[config.mk]
export PLATFORM = ihp-sg13g2
export DESIGN_NAME = polar_encode_pipe
export DESIGN_NICKNAME = d
export VERILOG_FILES = /design/src/rtl/polar_encode_pipe.sv
export SDC_FILE = /design/constraint.sdc
export NUM_CORES = 1
export LEC_CHECK = 0
export ABC_AREA = 1
export ABC_CLOCK_PERIOD_IN_PS = 1200
export BUFFER_PORTS_ARGS = -buffer_cell sg13g2_buf_2
export CORE_ASPECT_RATIO = 1.25
export CORE_MARGIN = 22
export CORE_UTILIZATION = 53
export DETAILED_ROUTE_END_ITERATION = 8
export MAX_ROUTING_LAYER = Metal4
export PLACE_DENSITY = 0.88
export SLEW_MARGIN = 20
export SYNTH_ARGS = -nofsm -noshare
export SYNTH_HDL_FRONTEND = slang
export SYNTH_SLANG_ARGS = --single-unit
export TNS_END_PERCENT = 100
[constraint.sdc]
create_clock -name clk -period 1.2 [get_ports clk]
set_input_delay 0.06 -clock clk [delete_from_list [all_inputs] [get_ports clk]]
set_output_delay 0.06 -clock clk [all_outputs]
set_load 0.03 [all_outputs]
[src/rtl/polar_encode_pipe.sv]
// Pipelined polar encoder: x = (u & ~frozen) * F^(kron log2 N), one butterfly stage per register.
// Define POLAR_BIT_REVERSE_EN to present x in bit-reversed index order.
module polar_encode_pipe #(
    parameter int N = 8
) (
    input  logic         clk,
    input  logic         rst,
    input  logic         in_valid,
    output logic         in_ready,
    input  logic [N-1:0] u,
    input  logic [N-1:0] frozen,
    output logic         out_valid,
    input  logic         out_ready,
    output logic [N-1:0] x,
    output logic         busy,
    output logic [15:0]  block_count
);

    localparam int LOG2N = $clog2(N);

    logic [N-1:0]     v_q    [LOG2N];
    logic [N-1:0]     stg_in [LOG2N];
    logic [N-1:0]     nxt    [LOG2N];
    logic [LOG2N-1:0] vld_q;
    logic             advance;
    logic [N-1:0]     x_nat;

    assign out_valid = vld_q[LOG2N-1];
    assign advance   = out_ready | ~out_valid;
    assign in_ready  = advance;
    assign busy      = |vld_q;
    assign x_nat     = v_q[LOG2N-1];

    // Stage s folds the upper half of each 2^(s+1) group into the lower half.
    always_comb begin
        stg_in[0] = u & ~frozen;
        for (int s = 1; s < LOG2N; s++) begin
            stg_in[s] = v_q[s-1];
        end
        for (int s = 0; s < LOG2N; s++) begin
            nxt[s] = stg_in[s];
            for (int i = 0; i < N; i++) begin
                if (((i >> s) & 1) == 0) begin
                    nxt[s][i] = stg_in[s][i] ^ stg_in[s][i | (1 << s)];
                end
            end
        end
    end

    always_ff @(posedge clk or posedge rst) begin
        if (rst) begin
            for (int s = 0; s < LOG2N; s++) begin
                v_q[s] <= '0;
            end
            vld_q       <= '0;
            block_count <= '0;
        end else begin
            if (advance) begin
                for (int s = 0; s < LOG2N; s++) begin
                    v_q[s] <= nxt[s];
                end
                vld_q[0] <= in_valid;
                for (int s = 1; s < LOG2N; s++) begin
                    vld_q[s] <= vld_q[s-1];
                end
            end
            if (out_valid && out_ready) begin
                block_count <= block_count + 16'd1;
            end
        end
    end

`ifdef POLAR_BIT_REVERSE_EN
    function automatic int bitrev(input int i);
        int r;
        r = 0;
        for (int b = 0; b < LOG2N; b++) begin
            if (((i >> b) & 1) != 0) begin
                r = r | (1 << (LOG2N - 1 - b));
            end
        end
        return r;
    endfunction

    always_comb begin
        x = '0;
        for (int i = 0; i < N; i++) begin
            x[bitrev(i)] = x_nat[i];
        end
    end
`else
    assign x = x_nat;
`endif

endmodule

[ihp-sg13g2_excerpts/config.mk]
# Some lines of ihp-sg13g2/config.mk
# A value set with ?= is a default, which the design's own settings replace.
export DONT_USE_CELLS += \
sg13g2_lgcp_1 \
sg13g2_sighold \
sg13g2_slgcp_1 \
sg13g2_dfrbp_2
export IO_PLACER_V ?= Metal2
export IO_PLACER_H ?= Metal3
export MIN_ROUTING_LAYER    ?= Metal2
export MAX_ROUTING_LAYER    ?= Metal5
[ihp-sg13g2_excerpts/tech.lef]
# Some lines of ihp-sg13g2/lef/sg13g2_tech.lef
LAYER Metal1
  TYPE ROUTING ;
  DIRECTION HORIZONTAL ;
  PITCH 0.42 ;
  WIDTH 0.16 ;
END Metal1
LAYER Metal2
  TYPE ROUTING ;
  DIRECTION VERTICAL ;
  PITCH 0.48 ;
  WIDTH 0.20 ;
END Metal2
LAYER Metal3
  TYPE ROUTING ;
  DIRECTION HORIZONTAL ;
  PITCH 0.42 ;
  WIDTH 0.20 ;
END Metal3
LAYER Metal4
  TYPE ROUTING ;
  DIRECTION VERTICAL ;
  PITCH 0.48 ;
  WIDTH 0.20 ;
END Metal4
LAYER Metal5
  TYPE ROUTING ;
  DIRECTION HORIZONTAL ;
  PITCH 0.42 ;
  WIDTH 0.20 ;
END Metal5
# Some lines of ihp-sg13g2/lef/sg13g2_stdcell.lef
SITE CoreSite
  CLASS CORE ;
  SIZE 0.48 BY 3.78 ;
END CoreSite
[ihp-sg13g2_excerpts/setRC.tcl]
# Some lines of ihp-sg13g2/setRC.tcl
# Resistance in kohm and capacitance in pF, per um of wire. Final timing uses extracted values instead.
set_layer_rc -layer Metal2 -resistance 2.53519E-03 -capacitance 1.69121E-04
set_layer_rc -layer Metal3 -resistance 1.54329E-03 -capacitance 1.82832E-04
set_layer_rc -layer Metal4 -resistance 6.31424E-04 -capacitance 1.66454E-04
set_layer_rc -layer Metal5 -resistance 6.84051E-04 -capacitance 8.57431E-05
set_wire_rc -signal -resistance 2.07259E-03 -capacitance 1.73072E-04
set_wire_rc -clock -resistance 2.48603E-03 -capacitance 1.44812E-04
[ihp-sg13g2_excerpts/cells.lib]
/* Parts of the Liberty data used for synthesis and timing (excerpt, values as in the source).
   Cells: for some kinds of gate, the type with the most instances after synthesis (run 1). Some
   cells of the worst setup path after layout (run 1) are included. Some of that path's arcs have
   their delay table, with only the index points near the path's slews and loads. The other tables
   are samples, cut to their first index points. Other cells, attributes and tables are omitted. */
/* ihp-sg13g2/lib/sg13g2_stdcell_typ_1p20V_25C.lib */
library (sg13g2_stdcell_typ_1p20V_25C) {
  delay_model : table_lookup;
  capacitive_load_unit (1,pf);
  leakage_power_unit : "1pW";
  time_unit : "1ns";
  voltage_unit : "1V";
  nom_temperature : 25;
  nom_voltage : 1.2;
  operating_conditions (sg13g2_stdcell_typ_1p20V_25C) {
    process : 1;
    temperature : 25;
    voltage : 1.2;
  }
  lu_table_template (TIMING_DELAY_7x7ds1) {
    variable_1 : input_net_transition;
    variable_2 : total_output_net_capacitance;
  }
  power_lut_template (passive_POWER_7x1ds1) {
    variable_1 : input_transition_time;
  }
  cell (sg13g2_a21oi_1) {
    area : 9.072;
    cell_leakage_power : 114.477;
    pin (Y) {
      direction : "output";
      function : "!((A1*A2)+B1)";
      max_capacitance : 0.3;
    }
    pin (A1) {
      direction : "input";
      capacitance : 0.00301392;
    }
    pin (A2) {
      direction : "input";
      capacitance : 0.00304949;
    }
    pin (B1) {
      direction : "input";
      capacitance : 0.00287829;
    }
  }
  cell (sg13g2_dfrbpq_1) {
    area : 48.9888;
    cell_leakage_power : 510.516;
    pin (Q) {
      direction : "output";
      function : "IQ";
      max_capacitance : 0.3;
    }
    pin (CLK) {
      direction : "input";
      capacitance : 0.00276968;
      internal_power () {
        rise_power (passive_POWER_7x1ds1) {
          index_1 ("0.0186, 0.0966, 0.174");
          values ( \
            "0.0110468, 0.0106605, 0.0106869" \
          );
        }
      }
    }
    pin (D) {
      direction : "input";
      capacitance : 0.00141962;
    }
    pin (RESET_B) {
      direction : "input";
      capacitance : 0.00508666;
    }
    ff (IQ,IQN) {
      clear : "RESET_B'";
      clocked_on : "CLK";
      next_state : "D";
    }
  }
  cell (sg13g2_dfrbpq_2) {
    area : 50.8032;
    pin (Q) {
      direction : "output";
      function : "IQ";
      max_capacitance : 0.6;
      timing () {
        related_pin : "CLK";
        timing_sense : non_unate;
        timing_type : rising_edge;
        cell_rise (TIMING_DELAY_7x7ds1) {
          index_1 ("0.0186, 0.0966, 0.174");
          index_2 ("0.001, 0.0468");
          values ( \
            "0.167479, 0.239245", \
            "0.205028, 0.276785", \
            "0.230715, 0.302456" \
          );
        }
      }
    }
    pin (CLK) {
      direction : "input";
      capacitance : 0.00277906;
    }
    pin (D) {
      direction : "input";
      capacitance : 0.00142328;
    }
    pin (RESET_B) {
      direction : "input";
      capacitance : 0.00513072;
    }
    ff (IQ,IQN) {
      clear : "RESET_B'";
      clocked_on : "CLK";
      next_state : "D";
    }
  }
  cell (sg13g2_inv_1) {
    area : 5.4432;
    cell_leakage_power : 63.0032;
    pin (Y) {
      direction : "output";
      function : "!(A)";
      max_capacitance : 0.3;
    }
    pin (A) {
      direction : "input";
      capacitance : 0.00286745;
    }
  }
  cell (sg13g2_nand2_2) {
    area : 10.8864;
    pin (Y) {
      direction : "output";
      function : "!(A*B)";
      max_capacitance : 0.6;
      timing () {
        related_pin : "A";
        timing_sense : negative_unate;
        timing_type : combinational;
        cell_fall (TIMING_DELAY_7x7ds1) {
          index_1 ("0.0186, 0.0966");
          index_2 ("0.001, 0.0468, 0.078");
          values ( \
            "0.027759, 0.128487, 0.194985", \
            "0.0486642, 0.169885, 0.237191" \
          );
        }
      }
    }
    pin (A) {
      direction : "input";
      capacitance : 0.00559162;
    }
    pin (B) {
      direction : "input";
      capacitance : 0.00571313;
    }
  }
  cell (sg13g2_nand3_1) {
    area : 9.072;
    pin (Y) {
      direction : "output";
      function : "!(A*B*C)";
      max_capacitance : 0.3;
      timing () {
        related_pin : "A";
        timing_sense : negative_unate;
        timing_type : combinational;
        cell_fall (TIMING_DELAY_7x7ds1) {
          index_1 ("0.0186, 0.0966");
          index_2 ("0.001, 0.0234");
          values ( \
            "0.0439296, 0.180243", \
            "0.0694206, 0.217081" \
          );
        }
      }
      timing () {
        related_pin : "B";
        timing_sense : negative_unate;
        timing_type : combinational;
        cell_fall (TIMING_DELAY_7x7ds1) {
          index_1 ("0.0186, 0.0966, 0.174, 0.3294");
          index_2 ("0.001, 0.0234, 0.039");
          values ( \
            "0.0533148, 0.188643, 0.281644", \
            "0.0793009, 0.223065, 0.316535", \
            "0.0964369, 0.254611, 0.349713", \
            "0.119542, 0.308527, 0.411013" \
          );
        }
      }
    }
    pin (A) {
      direction : "input";
      capacitance : 0.00287977;
    }
    pin (B) {
      direction : "input";
      capacitance : 0.00300949;
    }
    pin (C) {
      direction : "input";
      capacitance : 0.00297917;
    }
  }
  cell (sg13g2_nor2_1) {
    area : 7.2576;
    cell_leakage_power : 82.9235;
    pin (Y) {
      direction : "output";
      function : "!(A+B)";
      max_capacitance : 0.3;
    }
    pin (A) {
      direction : "input";
      capacitance : 0.00304068;
    }
    pin (B) {
      direction : "input";
      capacitance : 0.00291906;
    }
  }
  cell (sg13g2_nor2b_2) {
    area : 12.7008;
    pin (Y) {
      direction : "output";
      function : "!(A+!B_N)";
      max_capacitance : 0.6;
      timing () {
        related_pin : "A";
        timing_sense : negative_unate;
        timing_type : combinational;
        cell_rise (TIMING_DELAY_7x7ds1) {
          index_1 ("0.0966, 0.174, 0.3294");
          index_2 ("0.001, 0.0468");
          values ( \
            "0.0513053, 0.202243", \
            "0.0617032, 0.235822", \
            "0.0761514, 0.293664" \
          );
        }
      }
    }
    pin (A) {
      direction : "input";
      capacitance : 0.00567165;
    }
    pin (B_N) {
      direction : "input";
      capacitance : 0.00268047;
    }
  }
  cell (sg13g2_nor3_2) {
    area : 16.3296;
    pin (Y) {
      direction : "output";
      function : "!(A+B+C)";
      max_capacitance : 0.6;
      timing () {
        related_pin : "C";
        timing_sense : negative_unate;
        timing_type : combinational;
        cell_rise (TIMING_DELAY_7x7ds1) {
          index_1 ("0.0966, 0.174, 0.3294");
          index_2 ("0.001, 0.0468");
          values ( \
            "0.0695274, 0.282839", \
            "0.0837911, 0.313448", \
            "0.103388, 0.372808" \
          );
        }
      }
    }
    pin (A) {
      direction : "input";
      capacitance : 0.00575969;
    }
    pin (B) {
      direction : "input";
      capacitance : 0.0057518;
    }
    pin (C) {
      direction : "input";
      capacitance : 0.00557185;
    }
  }
  cell (sg13g2_xnor2_1) {
    area : 14.5152;
    cell_leakage_power : 194.767;
    pin (Y) {
      direction : "output";
      function : "!(A^B)";
      max_capacitance : 0.3;
    }
    pin (A) {
      direction : "input";
      capacitance : 0.00562179;
    }
    pin (B) {
      direction : "input";
      capacitance : 0.00508831;
    }
  }
}
# --- The excerpt's cells in the synthesized netlist (run 1) ---
synth_cells_by_type:
  columns: ["cell", "n", "total_area_um2"]
  rows:
  - ["dfrbpq_1", 43, 2106.5]
  - ["nor2_1", 20, 145.2]
  - ["xnor2_1", 18, 261.3]
  - ["a21oi_1", 18, 163.3]
  - ["inv_1", 13, 70.8]
  - ["nand3_1", 4, 36.3]
  - ["nand2_2", 3, 32.7]
  - ["nor3_2", 2, 32.7]
  - ["nor2b_2", 1, 12.7]
  - ["types not in the excerpt (12)", 49, 547.9]
  - ["all cells", 171, 3409.3]

# --- Cell delays on the worst setup path of the routed design (run 1) ---
# Extracted parasitics: loads include the wires, and delays are computed at the effective capacitance, not at the whole load.
layout_launch:
  kind: "flip-flop to flip-flop"
  launch_clock_arrival_ns: 0.2279
layout_path_arcs:
  columns: ["cell", "pins", "edge_in_out", "input_wire_delay_ns", "in_slew_ns", "output_load_pF", "arc_delay_ns", "t_out_ns"]
  rows:
  - ["dfrbpq_2", "CLK->Q", "rise->rise", 0.0000, 0.0452, 0.0268, 0.2206, 0.4485]
  - ["nand2_2", "A->Y", "rise->fall", 0.0003, 0.0657, 0.0102, 0.0630, 0.5118]
  - ["nor2_2", "A->Y", "fall->rise", 0.0000, 0.0484, 0.0172, 0.0986, 0.6104]
  - ["nand3_1", "B->Y", "rise->fall", 0.0002, 0.0894, 0.0100, 0.1341, 0.7447]
  - ["nor3_2", "C->Y", "fall->rise", 0.0001, 0.1081, 0.0083, 0.1059, 0.8507]
  - ["nand3_1", "B->Y", "rise->fall", 0.0001, 0.0979, 0.0117, 0.1483, 0.9991]
  - ["nor2b_2", "A->Y", "fall->rise", 0.0001, 0.1209, 0.0123, 0.0936, 1.0928]
  - ["nand3_1", "A->Y", "rise->fall", 0.0002, 0.0812, 0.0046, 0.0874, 1.1804]
  - ["nand2_1", "B->Y", "fall->rise", 0.0000, 0.0701, 0.0018, 0.0462, 1.2266]
layout_path_end:
  arrival_ns: 1.2266
  t_required_ns: 1.3103
  path_slack_ns: 0.0837

==> results of run 1 <==
[timing repair]
action / CTS / global route
hold endpoints to repair: 1 / 0
endpoints found under the setup margin: 0 / 3
setup buffers: 0 / 1
hold buffers: 1 / 0
gates resized for setup: 0 / 5
[metrics by stage]
| stage | setup WS (ns) | total power [mW] | cell area (um2) |
|---|---|---|---|
| after floorplan | 0.09797 | 3.363 | 3409 |
| after global placement | 0.1404 | 3.710 | 3930 |
| after detailed placement | 0.08268 | 3.751 | 3930 |
| after CTS | 0.03618 | 4.354 | 4104 |
| after global routing | 0.01704 | 4.526 | 4124 |
| final | 0.08369 | 4.322 | 4124 |
[where the power goes]
part	switching, mW	internal [mW]	total [mW]
sequential	0.204	2.52	2.72
combinational	0.565	0.434	0.999
clock	0.313	0.288	0.601
[cells by family after synthesis]
family / count (synthesis) / share of synthesized area
mux: 10 / 0.05322
buf+inv: 18 / 0.03140
xor+xnor: 22 / 0.09367
compound gates: 21 / 0.05588
flops: 43 / 0.6179
simple gates: 57 / 0.1480
[registers in the layout, indices dropped and copies added (netlist names)]
name / cells
stg_in: 8
vld_q: 3
block_count: 16
x: 8
nxt: 8
[worst max-delay path, delay by kind of cell, from the launching register on]
kind | cells | cell delay [ns]
flip-flops | 1 | 0.22
AND/OR/NAND/NOR | 8 | 0.78
[routing by layer]
metal,vias to the layer above,part of all wire,track usage
Metal1,734,-,-
Metal2,534,0.55,0.1412
Metal3,18,0.44,0.07637
Metal4,0,0.013,0
Metal5,-,0,-
[final cells by class]
class | count | area [um2] | area share
Clock inverter | 5 | 27.22 | 0.006599
Inverter | 13 | 70.76 | 0.01716
Multi-Input combinational cell | 110 | 1201 | 0.2912
Clock buffer | 9 | 130.6 | 0.03168
Sequential cell | 43 | 2114 | 0.5125
Timing Repair Buffer | 64 | 580.6 | 0.1408
[placed cells by master, fill, tap and decap left out, types with 4 or more instances in the layout]
master           netlist  routed
sg13g2_nor2_1         20      20
sg13g2_nand2_1         9       9
sg13g2_dfrbpq_1       43      39
sg13g2_nand3_1         4       4
sg13g2_xnor2_1        18      18
sg13g2_inv_1          13      18
sg13g2_dfrbpq_2        0       4
sg13g2_nor2b_1         8       8
sg13g2_buf_4           0      10
sg13g2_a21oi_1        18      18
sg13g2_buf_1           5      15
sg13g2_mux2_1         10      10
sg13g2_buf_2           0      46
sg13g2_xor2_1          4       4
[worst max path at each step]
stage | startpoint | to | cells after the start
6_report | block_count[0]$_DFFE_PP0P_ | block_count[15]$_DFFE_PP0P_ | 8
5_1_grt | block_count[3]$_DFFE_PP0P_ | block_count[15]$_DFFE_PP0P_ | 8
4_1_cts | vld_q[2]$_DFFE_PP0P_ | in_ready | 4
3_5_place_dp | block_count[0]$_DFFE_PP0P_ | block_count[15]$_DFFE_PP0P_ | 8
3_3_place_gp | block_count[0]$_DFFE_PP0P_ | block_count[15]$_DFFE_PP0P_ | 8
2_1_floorplan | block_count[4]$_DFFE_PP0P_ | block_count[15]$_DFFE_PP0P_ | 8
==> PnR_summary.wiki, run 1 <==
{| class="wikitable"
! Metric !! Value
|-
| HPWL reported at the end of detailed placement || 4536 um
|-
| Maximum clock insertion buffer count || 2
|-
| Worst EP required || 1.31 ns
|-
| RSZ-0062 raised after global routing || false
|-
| Register area share after synthesis || 0.6179
|-
| Final period util || 0.9303
|-
| Clock latency on the worst-skew pair || 0.23 ns
|-
| Total power divided by cell area || 1048 mW/mm2
|-
| Synthesized Nets || 191
|-
| Worst Reg-to-Reg Cells || 8
|-
| Initial core utilization || 0.5483
|-
| Startpoint of the worst-slack reg-to-reg timing path || block_count[0]$_DFFE_PP0P_
|-
| Yosys top cell by area || sg13g2_dfrbpq_1
|-
| Distinct cells, synth || 21
|-
| Worst hold slack after final layout || 0.06704 ns
|-
| WL final || 5625 um
|-
| Util after Layout || 0.6633
|-
| Tap Count || 0
|-
| Cell repeated most along the worst path || sg13g2_nand3_1
|-
| Cells along the critical path || nand2_2 > nor2_2 > nand3_1 > nor3_2 > nand3_1 > nor2b_2 > nand3_1 > nand2_1
|-
| Global-route wire length before repair || 8575 um
|-
| Length of routed wiring on Metal2 || 3090 um
|-
| Relative max-transition margin || 0.9008
|-
| Status || complete, no violations
|-
| Number of DRC violations after detailed-routing iteration 0 || slightly above 40
|-
| Synth top cells by count || sg13g2_dfrbpq_1, sg13g2_nor2_1, sg13g2_a21oi_1, sg13g2_xnor2_1, sg13g2_inv_1
|-
| FP Rows || 23
|-
| Setup Viol. Count Final || 0
|-
| Clk sinks || 43
|-
| N_diodes || 0
|-
| Area of the mapped netlist || 0.003409 mm2
|-
| Count of nets after finishing || 261
|-
| Routed wl Metal4 || 74 um
|-
| Post-Synthesis Mean Instance Area || 19.94 um2
|-
| Arrival time worst endpoint || 1.23 ns
|-
| Worst clock skew || 0.004934 ns
|-
| Final ANT Viol Nets || 0
|-
| Minimum clock period || 1.116 ns
|-
| Avg WL per Cell || 23.05 um
|-
| Number of warning messages in the yosys log || 1
|-
| Leading cell types by total area after synthesis || sg13g2_dfrbpq_1, sg13g2_xnor2_1, sg13g2_mux2_1
|-
| Worst flop-to-flop path endpoint || block_count[15]$_DFFE_PP0P_
|-
| Type of the setup path with the least slack || reg2reg
|-
| Hold Startpoint || frozen[0]
|-
| Kind of start point of the critical path || flip-flop
|-
| Count of filler cells inserted in the layout || 306
|-
| Die X || 115.7 um
|-
| GP Congestion || 0.6401
|-
| Via count || 1286
|-
| Leading register cell type out of synthesis || sg13g2_dfrbpq_1
|-
| Number of antenna violations at the first check in global routing || 0
|-
| Worst hold endpoint || stg_in[8]$_DFFE_PP0P_
|-
| Via count of the first global-routing pass || 1293
|-
| Leakage || 155.7 nW
|-
| Number of buffers inserted during clock tree synthesis || 9
|-
| H-tree level count || 3
|-
| Number of max-fanout violations in the final report || 0
|-
| Root cell of the clock tree || sg13g2_buf_4
|-
| Max Cap Viol || 0
|-
| Post-synthesis register bit count || 43
|-
| DRC errors left || 0
|-
| Clock transition at the register clock pins on the worst setup and hold paths after CTS || 0.05 ns
|-
| Area Overhead vs Synth || 20.97%
|-
| Fin. Hold Viols || 0
|-
| Aggregate global-route resource usage || 0.07298
|-
| Vias per inst || 5.270
|-
| Worst-margin pin slew || 0.2488 ns
|-
| Peak VDD IR || 6.130 mV
|-
| Number of buffers added on ports || 46
|-
| Count leader, synth || sg13g2_dfrbpq_1
|-
| Number of standard cells after synthesis || between 150 and 200
|-
| Router iterations before antenna repair || 5
|-
| Placed instance count || ~230
|-
| Total count of max-transition violations in the final report || 0
|-
| Standard cell with the maximum stage delay on the critical path || sg13g2_dfrbpq_2
|-
| Max stage delay on crit path || 0.22 ns
|-
| Number of top-level design ports || 47
|-
| Yosys top cell area share || 0.6179
|-
| Class of the tightest hold or removal check || in2reg
|-
| Hold path cells || 4
|-
| Share of post-route cells with drive strength above 1 || 0.2910
|-
| Post-Layout Cell Count || roughly 240
|-
| Placeable core region || 0.006218 mm2
|-
| Overall die area || 0.01547 mm2
|-
| Die Y-Extent || 133.7 um
|-
| TNS Setup || 0 ns
|-
| FF-to-FF setup slack || 0.08 ns
|-
| Category of the worst setup path capture point || flip-flop
|-
| Maximum number of pins on one net before global-route repair || 9
|-
| Wire length on Metal3 || 2460 um
|-
| Total global routing overflow || 0
|-
| TritonCTS clock tree || built
|-
| Fmax || 895.8 MHz
|-
| CP max FO || 5
|}
(Power assumes the default switching activity.)
==> inputs of run 2 (changes only) <==
--- a/config.mk
+++ b/config.mk
@@ -5,9 +5,9 @@
 export SDC_FILE = /design/constraint.sdc
 export NUM_CORES = 1
 export LEC_CHECK = 0
-export ABC_AREA = 1
 export ABC_CLOCK_PERIOD_IN_PS = 1200
 export BUFFER_PORTS_ARGS = -buffer_cell sg13g2_buf_2
+export CAP_MARGIN = 0
 export CORE_ASPECT_RATIO = 1.25
 export CORE_MARGIN = 22
 export CORE_UTILIZATION = 53
==> run 2 against run 1 <==
Flip-flop and latch count is the same; die area shrank 1.7%; critical path type unchanged; wire length shrank 9.6%; utilization shrank 1.8 points; area after synthesis shrank 2.7%; non-clock buffer count shrank 4; power shrank 4.6%; synthesized cell count shrank 14%.
==> PnR_summary.wiki, run 2 <==
{| class="wikitable"
! Metric !! Value
|-
| Status || complete, no violations
|-
| Peak VDD IR || roughly 4.6 mV
|-
| Max FFs per register || 16
|-
| Register area share after synthesis || 0.6348
|-
| Final ANT Viol Nets || 0
|-
| Worst slack at placement || 0.1139 ns
|-
| Type of the setup path with the least slack || reg2reg
|-
| Setup WS post-layout || 0.1082 ns
|-
| Cells resized by post-CTS repair || 0
|-
| Cells along the critical path || nand4_1 > buf_1 > nor2_1 > and3_1 > xor2_1
|-
| N_diodes || 0
|-
| Category of the worst setup path capture point || flip-flop
|-
| RSZ-0062 raised after global routing || false
|-
| Seq. cell area || 0.002107 mm2
|-
| Number of buffers added on ports || 46
|-
| Total power divided by cell area || 1041 mW/mm2
|-
| Count of filler cells inserted in the layout || 296
|-
| Setup Viol. Count Final || 0
|-
| Minimum clock period || ~1.1 ns
|-
| Number of antenna violations at the first check in global routing || 0
|-
| Overall die area || 0.01520 mm2
|-
| Fmax || 915.9 MHz
|-
| Post-synthesis register bit count || 43
|-
| Count of nets after finishing || 233
|-
| Leading cell types in the layout, fill and taps excluded || sg13g2_buf_2, sg13g2_dfrbpq_1, sg13g2_xnor2_1
|-
| DRC errors left || 0
|-
| Count of buffer and inverter cells on the critical path || 1
|-
| Root cell of the clock tree || sg13g2_buf_4
|-
| Total setup buffers inserted after CTS || 0
|-
| Aggregate global-route resource usage || 0.06648
|-
| Tap Count || 0
|-
| Most common cell after layout, fill and taps aside || sg13g2_buf_2
|-
| Worst-margin pin slew || 0.2185 ns
|-
| Area Overhead vs Synth || 19.35%
|-
| Yosys top cell area share || 0.6348
|-
| Distinct cells, synth || 18
|-
| Die Y-Extent || 132.5 um
|-
| Area of the mapped netlist || 0.003319 mm2
|-
| Number of standard cells after synthesis || 147
|-
| Standard cell with the maximum stage delay on the critical path || sg13g2_dfrbpq_1
|-
| Fin. Hold Viols || 0
|-
| Die X || 114.8 um
|-
| Yosys top cell by area || sg13g2_dfrbpq_1
|-
| Placeable core region || 0.006134 mm2
|-
| Final period util || 0.9098
|-
| Worst clock skew || 0.005246 ns
|-
| Initial core utilization || 0.5410
|-
| Count leader, synth || sg13g2_dfrbpq_1
|-
| Leading register cell type out of synthesis || sg13g2_dfrbpq_1
|-
| Number of top-level design ports || 47
|-
| Number of DRC violations after detailed-routing iteration 0 || 38
|-
| HPWL reported at the end of detailed placement || 4112 um
|-
| WL final || 5085 um
|-
| Router iterations before antenna repair || 4
|-
| Post-Synthesis Mean Instance Area || approximately 23 um2
|-
| Number of max-fanout violations in the final report || 0
|-
| Global-route wire length before repair || between 7000 and 8000 um
|-
| Leakage || 159.5 nW
|-
| Util after Layout || 0.6457
|-
| Post-Layout Cell Count || between 200 and 250
|-
| Synthesized Nets || 167
|-
| Share of post-route cells with drive strength above 1 || 0.2731
|-
| Multi-input gate area in the final layout || 0.001165 mm2
|-
| Register bank with the most flops || block_count
|-
| Avg WL per Cell || 23.54 um
|-
| Clock latency on the worst-skew pair || 0.22 ns
|-
| CP max FO || 6
|-
| Arrival time worst endpoint || 1.19 ns
|-
| Class of the tightest hold or removal check || in2reg
|-
| FP Rows || 23
|-
| Clock transition at the register clock pins on the worst setup and hold paths after CTS || 0.04 ns
|-
| Worst path top cell family by delay || simple AND/OR/NAND/NOR gates
|-
| Kind of start point of the critical path || flip-flop
|-
| Placed instance count || 202
|-
| Clk sinks || 43
|-
| Total count of max-transition violations in the final report || 0
|-
| TritonCTS clock tree || built
|-
| Synth top cells by count || sg13g2_dfrbpq_1, sg13g2_xnor2_1, sg13g2_mux2_1, sg13g2_nor2_1, sg13g2_a21oi_1
|-
| Number of buffers inserted during clock tree synthesis || 9
|-
| Via count || around 1200
|-
| GP Congestion || roughly 0.65
|-
| Worst hold slack after final layout || 0.02929 ns
|-
| Via count of the first global-routing pass || 1243
|-
| Max stage delay on crit path || ~0.23 ns
|-
| CTS hold repair buffers || 0
|-
| Max Cap Viol || 0
|-
| Number of warning messages in the yosys log || 1
|-
| Vias per inst || 5.394
|-
| Total global routing overflow || 0
|-
| TNS Setup || 0 ns
|-
| Relative max-transition margin || 0.9128
|-
| Worst EP required || around 1.3 ns
|-
| Maximum clock insertion buffer count || 2
|-
| Maximum number of pins on one net before global-route repair || 9
|-
| Leading cell types by total area after synthesis || sg13g2_dfrbpq_1, sg13g2_xnor2_1, sg13g2_mux2_1
|-
| H-tree level count || 3
|}
## run 2: layer usage
metal   GRT usage  up-vias  routed length [um]
Metal5          -        -                   0
Metal2     0.1187      498                2796
Metal4          0        0                   3
Metal3    0.07762        2                2285
Metal1          -      665                   -
## run 2: area by class of cell
| cell class | instances | area share |
|---|---|---|
| sequential | 43 | 0.5318 |
| multi-input combinational | 97 | 0.2941 |
| timing repair buffer | 60 | 0.1315 |
| clock buffer | 9 | 0.03298 |
| clock inverter | 5 | 0.006871 |
| inverter | 2 | 0.002749 |
## run 2: through the flow
step | instance area [um2] | total power [mW]
after detailed placement | 3803 | 3.571
final | 3961 | 4.124
after CTS | 3961 | 4.160
after floorplan | 3319 | 3.238
after global routing | 3961 | 4.295
after global placement | 3803 | 3.546
## run 2: path summary, 6_finish.rpt
kind                       slack, ns                           to                   startpoint  cells after the start
max                             0.11   block_count[6]$_DFFE_PP0P_         vld_q[2]$_DFFE_PP0P_                      5
min                             0.03         vld_q[0]$_DFFE_PP0P_                     in_valid                      2
max reg2reg                     0.11   block_count[6]$_DFFE_PP0P_         vld_q[2]$_DFFE_PP0P_                      5
min reg2reg                     0.28  block_count[15]$_DFFE_PP0P_  block_count[15]$_DFFE_PP0P_                      1
max in group asynchronous       0.64        stg_in[8]$_DFFE_PP0P_                          rst                      4
min in group asynchronous       0.12             x[2]$_DFFE_PP0P_                          rst                      2
## run 2: cell families after synthesis
kind of cell | synth area share
flip-flops | 0.6348
multiplexers | 0.07654
buffers and inverters | 0.01422
AND/OR/NAND/NOR | 0.1192
XOR/XNOR | 0.1225
AO/OA/AOI/OAI | 0.03280
## run 2: power by group
part,internal (mW),total [mW],switching [mW]
sequential,2.47,2.67,0.200
clock,0.288,0.592,0.304
combinational,0.392,0.864,0.473
total,3.15,4.12,0.976
## run 2: worst register-to-register path, stage delays in order, from the launching register on
cell and delay (ns):
sg13g2_dfrbpq_1 0.23, sg13g2_nand4_1 0.12, sg13g2_buf_1 0.16, sg13g2_nor2_1 0.18, sg13g2_and3_1 0.18, sg13g2_xor2_1 0.10
==> inputs of run 3 (changes only) <==
--- a/config.mk
+++ b/config.mk
@@ -12,7 +12,6 @@
 export CORE_MARGIN = 22
 export CORE_UTILIZATION = 53
 export DETAILED_ROUTE_END_ITERATION = 8
-export MAX_ROUTING_LAYER = Metal4
 export PLACE_DENSITY = 0.88
 export SLEW_MARGIN = 20
 export SYNTH_ARGS = -nofsm -noshare
==> run 3 against run 2 <==
First-iteration DRC count fell by 7.9%; via count grew 0.69%; flip-flop and latch count unchanged; largest power group unchanged.
==> PnR_summary.wiki, run 3 (same netlist as run 2, synthesis figures left out) <==
{| class="wikitable"
! Metric !! Value
|-
| Status || complete, no violations
|-
| RSZ-0062 raised after global routing || false
|-
| Type of the setup path with the least slack || reg2reg
|-
| Startpoint of the worst-slack reg-to-reg timing path || block_count[6]$_DFFE_PP0P_
|-
| Max FFs per register || 16
|-
| Final ANT Viol Nets || 0
|-
| Metal4 global-route usage || 0
|-
| Hold Startpoint || in_valid
|-
| Number of buffers added on ports || between 40 and 50
|-
| N_diodes || 0
|-
| Total power divided by cell area || 1041 mW/mm2
|-
| HPWL reported at the end of detailed placement || 4112 um
|-
| Vias per inst || 5.431
|-
| Worst Reg-to-Reg Cells || 4
|-
| DRC errors left || 0
|-
| Worst-margin pin slew || 0.2195 ns
|-
| Tap Count || 0
|-
| Category of the worst setup path capture point || flip-flop
|-
| Global-route wire length before repair || 7862 um
|-
| Count of filler cells inserted in the layout || ~300
|-
| FP Rows || 23
|-
| Avg WL per Cell || 23.44 um
|-
| Relative max-transition margin || 0.9125
|-
| Util after Layout || 0.6457
|-
| Die X || 114.8 um
|-
| Register bank with the most flops || block_count
|-
| Worst EP required || about 1.3 ns
|-
| GP Congestion || 0.5232
|-
| Max Cap Viol || 0
|-
| Fmax || 917.0 MHz
|-
| Fin. Hold Viols || 0
|-
| Class of the tightest hold or removal check || in2reg
|-
| Via count || 1173
|-
| Kind of start point of the critical path || flip-flop
|-
| Most common cell after layout, fill and taps aside || sg13g2_buf_2
|-
| Multi-input gate area in the final layout || 0.001165 mm2
|-
| Number of buffers inserted during clock tree synthesis || 9
|-
| Length of routed wiring on Metal2 || about 2800 um
|-
| Leading cell types in the layout, fill and taps excluded || sg13g2_buf_2, sg13g2_dfrbpq_1, sg13g2_xnor2_1
|-
| Count of nets after finishing || 233
|-
| Number of antenna violations at the first check in global routing || 0
|-
| Peak VDD IR || between 4 and 5 mV
|-
| Final period util || 0.9087
|-
| Clock latency on the worst-skew pair || 0.22 ns
|-
| WL final || 5063 um
|-
| FF-to-FF setup slack || 0.11 ns
|-
| CTS hold repair buffers || 0
|-
| Initial core utilization || 0.5410
|-
| Setup Viol. Count Final || 0
|-
| Router iterations before antenna repair || 4
|-
| TNS Setup || 0 ns
|-
| Leakage || 159.5 nW
|-
| Maximum clock insertion buffer count || 2
|-
| Worst hold slack after final layout || 0.03141 ns
|-
| Total setup buffers inserted after CTS || 0
|-
| Worst clock skew || roughly 0.0052 ns
|-
| Number of top-level design ports || 47
|-
| Placed instance count || just over 200
|-
| Design Power || 4.123 mW
|-
| Seq. cell area || 0.002107 mm2
|-
| Share of post-route cells with drive strength above 1 || 0.2731
|-
| H-tree level count || 3
|-
| Post-Layout Cell Count || 216
|-
| Metal3 track utilization from global routing || 0.07738
|-
| Via count of the first global-routing pass || 1233
|-
| Number of max-fanout violations in the final report || 0
|-
| Worst flop-to-flop path endpoint || block_count[15]$_DFFE_PP0P_
|-
| Die Y-Extent || 132.5 um
|-
| Total global routing overflow || 0
|-
| Worst hold endpoint || vld_q[0]$_DFFE_PP0P_
|-
| Hold path cells || 2
|-
| GRT Metal2 Usage || 0.1193
|-
| Wire length on Metal3 || roughly 2300 um
|-
| CP max FO || 4
|-
| Standard cell with the maximum stage delay on the critical path || sg13g2_nor4_2
|-
| Area Overhead vs Synth || 19.35%
|-
| Arrival time worst endpoint || 1.19 ns
|-
| TritonCTS clock tree || built
|-
| Overall die area || roughly 0.015 mm2
|-
| Cells along the critical path || nand4_1 > nor4_2 > nand3_1 > xnor2_1
|-
| Routed wl Metal4 || 14 um
|-
| Total count of max-transition violations in the final report || 0
|-
| Root cell of the clock tree || sg13g2_buf_4
|-
| Aggregate global-route resource usage || 0.04808
|-
| Clk sinks || 43
|-
| Routing layer with the top usage in global route || Metal2
|-
| Clock transition at the register clock pins on the worst setup and hold paths after CTS || roughly 0.04 ns
|-
| Number of DRC violations after detailed-routing iteration 0 || 35
|-
| Cells resized by post-CTS repair || 0
|-
| Maximum number of pins on one net before global-route repair || 9
|-
| Placeable core region || 0.006134 mm2
|-
| Max stage delay on crit path || 0.26 ns
|-
| Minimum clock period || between 1 and 1.5 ns
|}
==> run 3: cell type report <==
| class | instances | share of cell area |
|---|---|---|
| clock inverters | 5 | 0.006871 |
| inverters | 2 | 0.002749 |
| flip-flops and latches | 43 | 0.5318 |
| multi-input cells | 97 | 0.2941 |
| clock buffers | 9 | 0.03298 |
| repair buffers | 60 | 0.1315 |
==> run 3: metal layers <==
layer   share of wire  up-vias
Metal1              -      665
Metal2           0.55      504
Metal3           0.45        4
Metal4         0.0028        0
Metal5              0        -
==> run 3: power by group <==
group	internal (mW)	total [mW]	switching (mW)
clock	0.288	0.592	0.304
combinational	0.392	0.864	0.472
sequential	2.47	2.67	0.200
==> run 3: worst max-delay path, delay by kind of cell (launching register included) <==
kind / cells / cell delay [ns]
AND/OR/NAND/NOR: 3 / 0.64
XOR/XNOR: 1 / 0.10
flip-flops: 1 / 0.23
==> run 3: stage by stage <==
stage | area, um2 | setup slack [ns]
finish | 3961 | 0.1095
global route | 3961 | 0.01124
CTS | 3961 | 0.1035
detailed placement | 3803 | 0.1139
global placement | 3803 | 0.1650
floorplan | 3319 | 0.001796
==> run 3: worst max path at each step <==
stage | start | slack (ns) | depth (start not counted) | to
5_1_grt | vld_q[2]$_DFFE_PP0P_ | 0.01 | 3 | in_ready
6_report | block_count[6]$_DFFE_PP0P_ | 0.11 | 4 | block_count[15]$_DFFE_PP0P_
3_3_place_gp | block_count[6]$_DFFE_PP0P_ | 0.17 | 4 | block_count[15]$_DFFE_PP0P_
3_5_place_dp | block_count[6]$_DFFE_PP0P_ | 0.11 | 4 | block_count[15]$_DFFE_PP0P_
2_1_floorplan | vld_q[2]$_DFFE_PP0P_ | 0.002 | 4 | block_count[7]$_DFFE_PP0P_
4_1_cts | block_count[6]$_DFFE_PP0P_ | 0.10 | 4 | block_count[15]$_DFFE_PP0P_
